===== config.mk =====
export PLATFORM = ihp-sg13g2
export DESIGN_NAME = instr_encoder_loader
export DESIGN_NICKNAME = d
export VERILOG_FILES = /design/src/rtl/instr_encoder_loader.sv
export SDC_FILE = /design/constraint.sdc
export NUM_CORES = 1
export LEC_CHECK = 0
export CAP_MARGIN = 20
export CORE_UTILIZATION = 60
export DETAILED_ROUTE_END_ITERATION = 8
export DONT_BUFFER_PORTS = 1
export PLACE_DENSITY = 0.83
export SLEW_MARGIN = 20
export SYNTH_ARGS = -nofsm -noshare
export SYNTH_HDL_FRONTEND = slang
export SYNTH_SLANG_ARGS = --single-unit

===== constraint.sdc =====
create_clock -name clk -period 1.69 [get_ports clk]
set_input_delay 0.4225 -clock clk [delete_from_list [all_inputs] [get_ports clk]]
set_output_delay 0.4225 -clock clk [all_outputs]
set_load 0.01 [all_outputs]

===== src/rtl/instr_encoder_loader.sv =====
// instr_encoder_loader
//   Packs instruction fields into the 16-bit instruction word
//   {op_code, mem_op, operand} and writes each word to program memory at
//   auto-incrementing addresses starting from a base sampled on START.
//   It sits between the host/boot interface and program memory and is used
//   to load a program before the CPU starts executing it.
//
// Ports
//   clk, rst          clock (rising edge), asynchronous active-high reset
//   start, abort      session control (abort has priority over start)
//   base_addr         first write address, sampled when START is accepted
//   in_valid/in_ready field-set stream handshake
//   in_op_code        ALU operation code           -> word[15:12]
//   in_mem_op         memory operation code        -> word[11:8]
//   in_operand        left [7:4] / right [3:0]     -> word[7:0]
//   in_last           final instruction of the session
//   pm_we/pm_ready    program memory write request / acknowledge
//   pm_addr, pm_wdata write address and encoded instruction
//   busy              session active (LOAD or WRITE)
//   done              one-cycle pulse on normal completion
//   error             overflow flag, held until the next START or ABORT
//   word_count        words written in the current or last session
module instr_encoder_loader #(
  parameter int ADDR_WIDTH = 8,
  parameter int MAX_WORDS  = 256
) (
  input  logic                  clk,
  input  logic                  rst,
  input  logic                  start,
  input  logic                  abort,
  input  logic [ADDR_WIDTH-1:0] base_addr,
  input  logic                  in_valid,
  output logic                  in_ready,
  input  logic [3:0]            in_op_code,
  input  logic [3:0]            in_mem_op,
  input  logic [7:0]            in_operand,
  input  logic                  in_last,
  output logic                  pm_we,
  input  logic                  pm_ready,
  output logic [ADDR_WIDTH-1:0] pm_addr,
  output logic [15:0]           pm_wdata,
  output logic                  busy,
  output logic                  done,
  output logic                  error,
  output logic [ADDR_WIDTH:0]   word_count
);

  localparam logic [2:0] S_IDLE  = 3'd0;
  localparam logic [2:0] S_LOAD  = 3'd1;
  localparam logic [2:0] S_WRITE = 3'd2;
  localparam logic [2:0] S_DONE  = 3'd3;
  localparam logic [2:0] S_ERR   = 3'd4;

  localparam logic [ADDR_WIDTH:0] MAX_CNT = (ADDR_WIDTH+1)'(MAX_WORDS);

  logic [2:0]            state_reg, state_next;
  logic [ADDR_WIDTH-1:0] addr_reg;
  logic [15:0]           wdata_reg;
  logic                  last_reg;
  logic [ADDR_WIDTH:0]   count_reg;
  logic [ADDR_WIDTH:0]   count_inc;
  logic                  pm_we_reg;
  logic                  done_reg;
  logic                  error_reg;
  logic                  accept;
  logic                  wr_ack;
  logic                  start_ok;

  assign in_ready = (state_reg == S_LOAD);
  assign busy     = (state_reg == S_LOAD) || (state_reg == S_WRITE);

  assign accept    = (state_reg == S_LOAD) && in_valid;
  // pm_ready outside WRITE is simply never looked at.
  assign wr_ack    = (state_reg == S_WRITE) && pm_ready;
  assign start_ok  = start && ((state_reg == S_IDLE) || (state_reg == S_ERR));
  assign count_inc = count_reg + 1'b1;

  always_comb begin
    state_next = state_reg;
    if (abort) begin
      state_next = S_IDLE;
    end else begin
      case (state_reg)
        S_IDLE:  if (start) state_next = S_LOAD;
        S_LOAD:  if (in_valid) state_next = S_WRITE;
        S_WRITE: begin
          if (pm_ready) begin
            // A last word landing exactly on the limit still completes normally.
            if (last_reg)                  state_next = S_DONE;
            else if (count_inc == MAX_CNT) state_next = S_ERR;
            else                           state_next = S_LOAD;
          end
        end
        S_DONE:  state_next = S_IDLE;
        S_ERR:   if (start) state_next = S_LOAD;
        default: state_next = S_IDLE;
      endcase
    end
  end

  always_ff @(posedge clk or posedge rst) begin
    if (rst) begin
      state_reg <= S_IDLE;
      addr_reg  <= '0;
      wdata_reg <= '0;
      last_reg  <= 1'b0;
      count_reg <= '0;
      pm_we_reg <= 1'b0;
      done_reg  <= 1'b0;
      error_reg <= 1'b0;
    end else begin
      state_reg <= state_next;
      // Flag outputs are registered copies of the state being entered, so
      // they line up with the state itself with no extra cycle of delay.
      pm_we_reg <= (state_next == S_WRITE);
      done_reg  <= (state_next == S_DONE);
      error_reg <= (state_next == S_ERR);
      // Abort discards everything, including a write acknowledged this cycle.
      if (!abort) begin
        if (start_ok) begin
          addr_reg  <= base_addr;
          count_reg <= '0;
        end
        if (accept) begin
          wdata_reg <= {in_op_code, in_mem_op, in_operand};
          last_reg  <= in_last;
        end
        if (wr_ack) begin
          addr_reg  <= addr_reg + 1'b1;
          count_reg <= count_inc;
        end
      end
    end
  end

  assign pm_we      = pm_we_reg;
  assign pm_addr    = addr_reg;
  assign pm_wdata   = wdata_reg;
  assign done       = done_reg;
  assign error      = error_reg;
  assign word_count = count_reg;

endmodule


==> results of run 1 <==
## how the worst max path moves through the flow
stage	depth (start not counted)	endpoint	from	slack, ps
3_3_place_gp	6	pm_wdata[15]	in_valid	390
3_5_place_dp	6	pm_wdata[8]	in_valid	340
2_1_floorplan	1	done	rst	380
6_report	6	pm_wdata[3]	error	420
5_1_grt	5	pm_we	word_count[1]	330
4_1_cts	6	pm_wdata[3]	error	430
## placed cells by master, fill, tap and decap left out
master / Yosys / final
o21ai_1: 29 / 29
nor2_1: 7 / 7
buf_1: 1 / 13
nand4_1: 2 / 2
nor4_1: 4 / 4
or2_1: 3 / 3
nand2_1: 15 / 15
buf_4: 1 / 9
and3_1: 4 / 4
and2_1: 4 / 4
a21oi_2: 1 / 1
dfrbpq_1: 39 / 39
and4_1: 1 / 1
nand3_1: 5 / 5
buf_2: 4 / 1
buf_8: 3 / 2
xnor2_1: 1 / 1
inv_1: 9 / 10
mux2_1: 17 / 17
nand2b_1: 6 / 6
a21oi_1: 11 / 11
a21o_1: 6 / 6
nand3b_1: 4 / 4
a22oi_1: 4 / 4
nor3_2: 2 / 2
## through the flow
step / utilization [%] / hold WS, ps
floorplan: - / 295
global placement: 64.1 / 322
detailed placement: 64.1 / 328
CTS: 66.6 / 281
global route: 66.6 / 265
finish: 66.6 / 285
## synthesized netlist by cell type (all sizes together)
library cell,n
dfrbpq,39
o21ai,29
mux2,17
nand2,15
a21oi,12
buf,9
inv,9
nor2,7
a21o,6
nand2b,6
nand3,5
a22oi,4
and2,4
and3,4
nand3b,4
nor4,4
or2,3
nand4,2
nor3,2
and4,1
xnor2,1
## power groups by stage
stage / sequential [W] / clock (W) / combinational [W]
global route: 0.00164 / 0.000441 / 0.000226
finish: 0.00162 / 0.000392 / 0.000202
CTS: 0.00163 / 0.000400 / 0.000203
global placement: 0.00164 / 0 / 0.000185
detailed placement: 0.00164 / 0 / 0.000200
floorplan: 0.00159 / 0 / 0.000167
## area by class of cell
cell class              count  area, µm²
clock inverters             1       5.44
flip-flops and latches     39       1910
inverters                   9       49.0
multi-input cells         126       1360
fillers                   256       1810
clock buffers               9        131
repair buffers             16        151
## worst reg2reg max path, stage by stage, from the launching register on
cell and delay, ps:
dfrbpq_1 250, nand2b_1 140, nor4_1 250, buf_1 170, buf_8 100, buf_8 90, mux2_1 160
## cells by family (layout without fill, tap and decap cells)
group / after synthesis / count (layout) / synth area share [%]
and+or+nand+nor: 57 / 57 / 15.6
xor gates and xnor gates: 1 / 1 / 0.421
AOI/OAI and AO/OA: 51 / 51 / 14.4
DFF: 39 / 39 / 55.5
muxes: 17 / 17 / 8.95
buffers and inverters: 18 / 35 / 5.16
## routing by layer
| metal | vias up | wire length [µm] |
|---|---|---|
| Metal3 | 48 | 2690 |
| Metal5 | - | 0 |
| Metal2 | 655 | 3650 |
| Metal1 | 710 | - |
| Metal4 | 0 | 231 |
==> impl_metrics.yaml, run 1 <==
timing:
  drv_fanout: 0
  setup_viol: 0
  setup_ws_ps: 418
  slew_viol_final: 0
  timing.fmax_mhz: 786
  relSlewSlack_pct: 86.9
  worstMarginPinSlew_ps: 329
  fin_crit_sh_pct: 75.3
  setup-tns-final_ps: 0
  worst_clock_skew_ps: 2.09
  rsz0062_at_grt: "no"
  hold_viol_final: 0
  post-route-min-period_ps: 1270
die:
  ioPinCount: 69
  die_w_um: 111
  rows: 19
  tapCellCount: 0
  start_util_pct: 63.7
  die_area_um2: 12300
  coreArea_um2: 5410
  die_h_um: 111
logic_synthesis:
  yosysSeqAreaShare_pct: 55.5
  yosys.area.top_type_share_pct: 55.5
  synth_cells: 183
  synth_cell_types: 25
  yosysTopAreaCell: "dfrbpq_1"
  syn_area_um2: 3450
  ys_ff_latch: 39
  syn_nets: 214
  yosys-top-cells-area: "dfrbpq_1, mux2_1, o21ai_1"
  syn_avg_cell_area_um2: 18.8
  synth_warnings: 1
global_routing:
  grt-busiest-layer: "Metal2"
  gr-usage-metal4_pct: 0
  gr-usage-metal3_pct: 11.0
  grt_pass1_vias: 1425
  grt_first_pass_wirelength_mm: 10.2
  antenna_found_initial: 0
  grt_max_degree: 9
  gr-usage-all-layers_pct: 7.70
  use_metal2_pct: 21.1
  grt_overflow_total: 0
power:
  power_switching_w: 0.000429
  p_seq_share_pct: 73.2
  combPwrFrac_pct: 9.1
  intPower_w: 0.00179
  powerDensity_nw_per_um2: 615
  p_leak_nw: 134
  vdd_drop_max_uv: 8540
  p_total_w: 0.00222
  pwr-share-clk_pct: 17.7
  p_sw_share_pct: 19.3
route:
  drt_iter0_drc: 85
  wl_mm: 6.57
  num_vias: 1413
  vias_per_cell: 7.07
  drc: 0
  ant_nets: 0
  first_pass_iters: 4
  wire_per_inst_um: 32.8
worst_setup_path:
  rrSetupSlack_ps: 420
  crit_path_end_kind: "register"
  cp_num_buf_inv: 3
  crit_chain: "nand2b_1, nor4_1, buf_1, buf_8, buf_8, mux2_1"
  start_kind: "register"
  arrival_ps: 1370
  critPathMaxStageDelay_ps: 250
  path_class: "register to register"
  crit_family: "simple AND/OR/NAND/NOR gates"
  reg2reg_from: "error"
  cpMostUsedCell: "buf_8"
  cp_data_required_time_ps: 1790
  slowest_stage: "dfrbpq_1"
  r2r-end: "pm_wdata[3]"
  cp_max_fo: 8
  reg2reg_depth: 6
worst_hold_path:
  hold_depth: 1
  hold_path_startpoint: "start"
  hold_end: "error"
  hold_path_class: "input pin to register"
placement:
  dpl_cell_area_um2: 3470
  dp_cells: 190
  preCtsSetupSlack_ps: 340
  dpl.hpwl_mm: 5.23
  place.gp.congestion: 0.522
  port_buffers: 0
cells_and_area:
  fin_area_um2: 3600
  finalNetCount: 232
  n_antenna_cell: 0
  area_growth_pct: 4.58
  largest_reg_flops: 16
  final_cells: 200
  drive_gt1_share_pct: 7.50
cts:
  clockRootBuffer: "buf_4"
  cts_made_buffers: 9
  htree_levels: 3
  clk_latency_ps: 220
  postCtsSetupBuffers: 0
  cts.hold.buffers_added: 0
  cts_tree: "done"
  clock_path_buffers: 2
  ctsResizeCount: 0
  clock-sinks: 39
  cts.reportedPaths.clkPinSlew_ps: 40
outcome:
  outcome: "complete, no violations"
job:
  drv_cap: 0
Power figures use the tool's default switching activity.
==> run 2: changes to the inputs <==
- ABC_AREA: not set -> 1
- clock period: 1.69 -> 1.2 ns (I/O delays scaled with it)
==> impl_metrics.yaml, run 2 <==
worst_setup_path:
  start_kind: "register"
  crit_path_end_kind: "primary output"
  critPathMaxStageDelay_ps: 210
  crit_chain: "inv_1, nor3_1, buf_2, nand2b_1"
  rrSetupSlack_ps: 110
  arrival_ps: 820
  slowest_stage: "dfrbpq_1"
  r2r-end: "pm_addr[3]"
  reg2reg_depth: 8
  reg2reg_from: "error"
  path_class: "register to primary output"
  cp_max_fo: 3
  cp_data_required_time_ps: 900
cells_and_area:
  drive_gt1_share_pct: 16.2
  final_cell_mix: "dfrbpq_1, inv_1, mux2_1, o21ai_1"
  largest_reg_flops: 16
  layout_commonest_cell: "dfrbpq_1"
  final_cells: 198
  area_growth_pct: 9.38
  fillerInstances: 211
  n_antenna_cell: 0
  fin_area_um2: 3510
  final_util_pct: 71.2
  finalNetCount: 230
placement:
  dp_cells: 188
  port_buffers: 0
  dpl.hpwl_mm: 4.94
  dpl_cell_area_um2: 3350
  place.gp.congestion: 0.587
die:
  die_area_um2: 11700
  die_h_um: 108
  ioPinCount: 69
  rows: 18
  start_util_pct: 65.1
  tapCellCount: 0
  coreArea_um2: 4930
  die_w_um: 108
route:
  wire_per_inst_um: 30.4
  wl_metal3_mm: 2.61
  num_vias: 1253
  ant_nets: 0
  drc: 0
  wl_mm: 6.02
  wl_metal4_um: 90
  first_pass_iters: 4
  wl_metal2_mm: 3.32
  drt_iter0_drc: 74
  vias_per_cell: 6.33
timing:
  fin_crit_sh_pct: 93.6
  setup_viol: 0
  relSlewSlack_pct: 90.8
  drv_fanout: 0
  rsz0062_at_grt: "no"
  worst_clock_skew_ps: 3.81
  slew_viol_final: 0
  post-route-min-period_ps: 1120
  setup-tns-final_ps: 0
  worstMarginPinSlew_ps: 232
  hold_viol_final: 0
  timing.fmax_mhz: 890
logic_synthesis:
  synth_warnings: 1
  syn_nets: 204
  synth.most_common_cell: "dfrbpq_1"
  synth_cells: 173
  syn_area_um2: 3210
  yosysTopAreaCell: "dfrbpq_1"
  synth_top_cells_by_count: "dfrbpq_1, inv_1, mux2_1, nand2_1, o21ai_1"
  yosys.area.top_type_share_pct: 59.5
  yosys-top-cells-area: "dfrbpq_1, mux2_1, inv_1"
  ys_ff_latch: 39
  ys.flop_type: "dfrbpq_1"
  yosysSeqAreaShare_pct: 59.5
  syn_avg_cell_area_um2: 18.6
  synth_cell_types: 22
global_routing:
  grt_pass1_vias: 1295
  grt_max_degree: 9
  grt_first_pass_wirelength_mm: 9.37
  grt_overflow_total: 0
  antenna_found_initial: 0
  gr-usage-all-layers_pct: 7.39
cts:
  clk_latency_ps: 220
  cts_made_buffers: 9
  cts_tree: "done"
  cts.hold.buffers_added: 0
  clockRootBuffer: "buf_4"
  cts.reportedPaths.clkPinSlew_ps: 40
  htree_levels: 3
  clock_path_buffers: 2
  clock-sinks: 39
outcome:
  outcome: "complete, no violations"
worst_hold_path:
  hold_path_class: "input pin to register"
  hold_path_startpoint: "in_last"
  hold_end: "last_reg"
  hold_depth: 2
power:
  powerDensity_nw_per_um2: 951
  p_leak_nw: 113
  vdd_drop_max_uv: 13800
  p_total_w: 0.00334
job:
  drv_cap: 0
==> run 2: cell count changes after synthesis, moves of 4 or more <==
| cell | previous run | this run |
|---|---|---|
| a22oi_1 | 4 | 8 |
| and3_1 | 4 | 0 |
| a21o_1 | 6 | 0 |
| and2_1 | 4 | 0 |
| nor4_1 | 4 | 0 |
| nand2_2 | 0 | 4 |
| o21ai_1 | 29 | 13 |
| nand2b_1 | 6 | 2 |
| inv_1 | 9 | 29 |
| nor2_1 | 7 | 12 |
==> run 2: cells by family after synthesis <==
kind of cell	share of synthesized area (%)
XOR/XNOR	0.452
AND/OR/NAND/NOR	13.6
buffers and inverters	7.58
AO/OA/AOI/OAI	9.77
multiplexers	9.05
flip-flops	59.5
==> run 2: worst max-delay path: cells and delay by family, from the launching register on <==
| family | cells | cell delay, ps |
|---|---|---|
| flops | 1 | 210 |
| simple gates | 2 | 230 |
| buf+inv | 2 | 170 |
==> run 2: stage by stage <==
step	setup WS (ps)	hold WS, ps
floorplan	13.5	281
global placement	129	302
detailed placement	76.4	306
CTS	3.71	187
global route	4.63	187
finish	76.3	194
==> run 2: layout make-up <==
cell class                 instances  area [µm²]  share of cell area, %
sequential                        39        1910                   54.5
clock buffer                       9         131                   3.72
clock inverter                     1        5.44                  0.155
inverter                          31         172                   4.91
timing repair buffer              19         210                   5.99
multi-input combinational         99        1080                   30.7
==> run 2: where the power goes <==
group / switching (W) / internal, W / total [W]
combinational: 0.000205 / 0.000192 / 0.000397
clock: 0.000268 / 0.000277 / 0.000545
sequential: 0.000213 / 0.00218 / 0.00239
==> run 2: worst max path at each step <==
stage	from	endpoint	slack [ps]	cells past startpoint
final	state_reg[0]	busy	80	4
after global routing	state_reg[0]	busy	5	4
after CTS	error	busy	4	3
after detailed placement	error	pm_addr[3]	80	8
after global placement	pm_addr[1]	pm_addr[7]	130	8
after floorplan	rst	done	10	1
==> run 2: what timing repair did <==
action,CTS,global route
resized for setup,0,7
endpoints found under the setup margin,0,8
setup buffers,0,0
==> run 2: metal layers <==
metal   up-vias  part of all wire (%)  track usage (%)
Metal3       19                    43             11.2
Metal5        -                     0                0
Metal2      578                    55             19.4
Metal1      656                     -                -
Metal4        0                   1.5                0
==> run 3: changes to the inputs <==
- ABC_AREA: 1 -> not set
==> impl_metrics.yaml, run 3 (same netlist as run 1, synthesis figures left out) <==
cells_and_area:
  finalNetCount: 244
  drive_gt1_share_pct: 9.91
  largest_reg_flops: 16
  layout_commonest_cell: "dfrbpq_1"
  n_antenna_cell: 0
  final_cell_mix: "dfrbpq_1, o21ai_1, buf_1, mux2_1, nand2_1"
  area_growth_pct: 8.11
  final_cells: 212
route:
  drc: 0
  wl_metal4_um: 152
  ant_nets: 0
  wl_mm: 6.63
  highest_layer: "Metal4"
  wire_per_inst_um: 31.3
  first_pass_iters: 4
  wl_metal2_mm: 3.75
  vias_per_cell: 6.94
  drt_iter0_drc: 92
  num_vias: 1471
  wl_metal3_mm: 2.73
placement:
  dpl.hpwl_mm: 5.36
  port_buffers: 0
  place.gp.congestion: 0.515
  dp_cells: 202
cts:
  clockRootBuffer: "buf_4"
  clk_latency_ps: 220
  clock_path_buffers: 2
  cts.hold.buffers_added: 0
  ctsResizeCount: 0
  cts_tree: "done"
  postCtsSetupBuffers: 0
  cts.reportedPaths.clkPinSlew_ps: 40
  cts_made_buffers: 9
  htree_levels: 3
  clock-sinks: 39
worst_setup_path:
  crit_chain: "nand2b_1, nor4_2, buf_1, buf_8, buf_8, mux2_1"
  r2r-end: "pm_wdata[6]"
  reg2reg_depth: 6
  cp_num_buf_inv: 3
  rrSetupSlack_ps: 80
  critPathMaxStageDelay_ps: 260
  reg2reg_from: "state_reg[0]"
  start_kind: "register"
  arrival_ps: 1230
  cp_data_required_time_ps: 1310
  cpMostUsedCell: "buf_8"
  slowest_stage: "dfrbpq_1"
  crit_path_end_kind: "register"
  crit_family: "buffers and inverters"
  cp_max_fo: 8
  path_class: "register to register"
timing:
  relSlewSlack_pct: 90.8
  drv_fanout: 0
  timing.fmax_mhz: 893
  rsz0062_at_grt: "no"
  worstMarginPinSlew_ps: 232
  setup_viol: 0
  fin_crit_sh_pct: 93.3
  hold_viol_final: 0
  post-route-min-period_ps: 1120
  setup-tns-final_ps: 0
  slew_viol_final: 0
  worst_clock_skew_ps: 3.70
global_routing:
  grt_overflow_total: 0
  grt_max_degree: 9
  grt_first_pass_wirelength_mm: 10.2
  grt_pass1_vias: 1461
  gr-usage-all-layers_pct: 7.65
  antenna_found_initial: 0
outcome:
  outcome: "complete, no violations"
power:
  vdd_drop_max_uv: 6250
  powerDensity_nw_per_um2: 841
  p_leak_nw: 126
die:
  rows: 19
  die_area_um2: 12300
  start_util_pct: 63.7
  coreArea_um2: 5410
  die_h_um: 111
  tapCellCount: 0
  die_w_um: 111
  ioPinCount: 69
job:
  drv_cap: 0
worst_hold_path:
  hold_path_startpoint: "start"
  hold_end: "error"
  hold_path_class: "input pin to register"
  hold_depth: 1
run 3: how the worst max path moves through the flow:
| stage | startpoint | endpoint | slack [ps] | depth (start not counted) |
|---|---|---|---|---|
| 3_5_place_dp | state_reg[0] | pm_wdata[4] | 50 | 6 |
| 4_1_cts | state_reg[0] | pm_wdata[4] | 30 | 6 |
| 2_1_floorplan | rst | done | 10 | 1 |
| 5_1_grt | state_reg[0] | pm_wdata[6] | 10 | 6 |
| 3_3_place_gp | in_valid | pm_wdata[15] | 110 | 6 |
| 6_report | state_reg[0] | pm_wdata[6] | 80 | 6 |
run 3: power breakdown:
group	internal (W)	switching [W]
logic	0.000163	0.000150
clock network	0.000277	0.000274
registers	0.00209	0.000179
total	0.00253	0.000602
run 3: per-layer routing:
metal / vias to the layer above / track usage [%]
Metal1: 738 / -
Metal2: 694 / 21.0
Metal3: 39 / 10.9
Metal4: 0 / 0
Metal5: - / 0
run 3: final cells by class:
type,count,area [µm²]
Sequential cell,39,1910
Fill cell,250,1690
Multi-Input combinational cell,126,1370
Timing Repair Buffer,28,256
Clock buffer,9,131
Inverter,9,49.0
Clock inverter,1,5.44
run 3: per-stage QoR:
stage	area (µm²)	hold WS, ps	setup WS [ps]	power (W)	util [%]
after global placement	3570	323	112	0.00258	66.0
after global routing	3720	156	13.0	0.00324	68.8
final	3720	160	79.9	0.00313	68.8
after CTS	3710	155	33.8	0.00315	68.5
after detailed placement	3570	328	46.4	0.00261	66.0
after floorplan	3450	295	13.5	0.00248	-
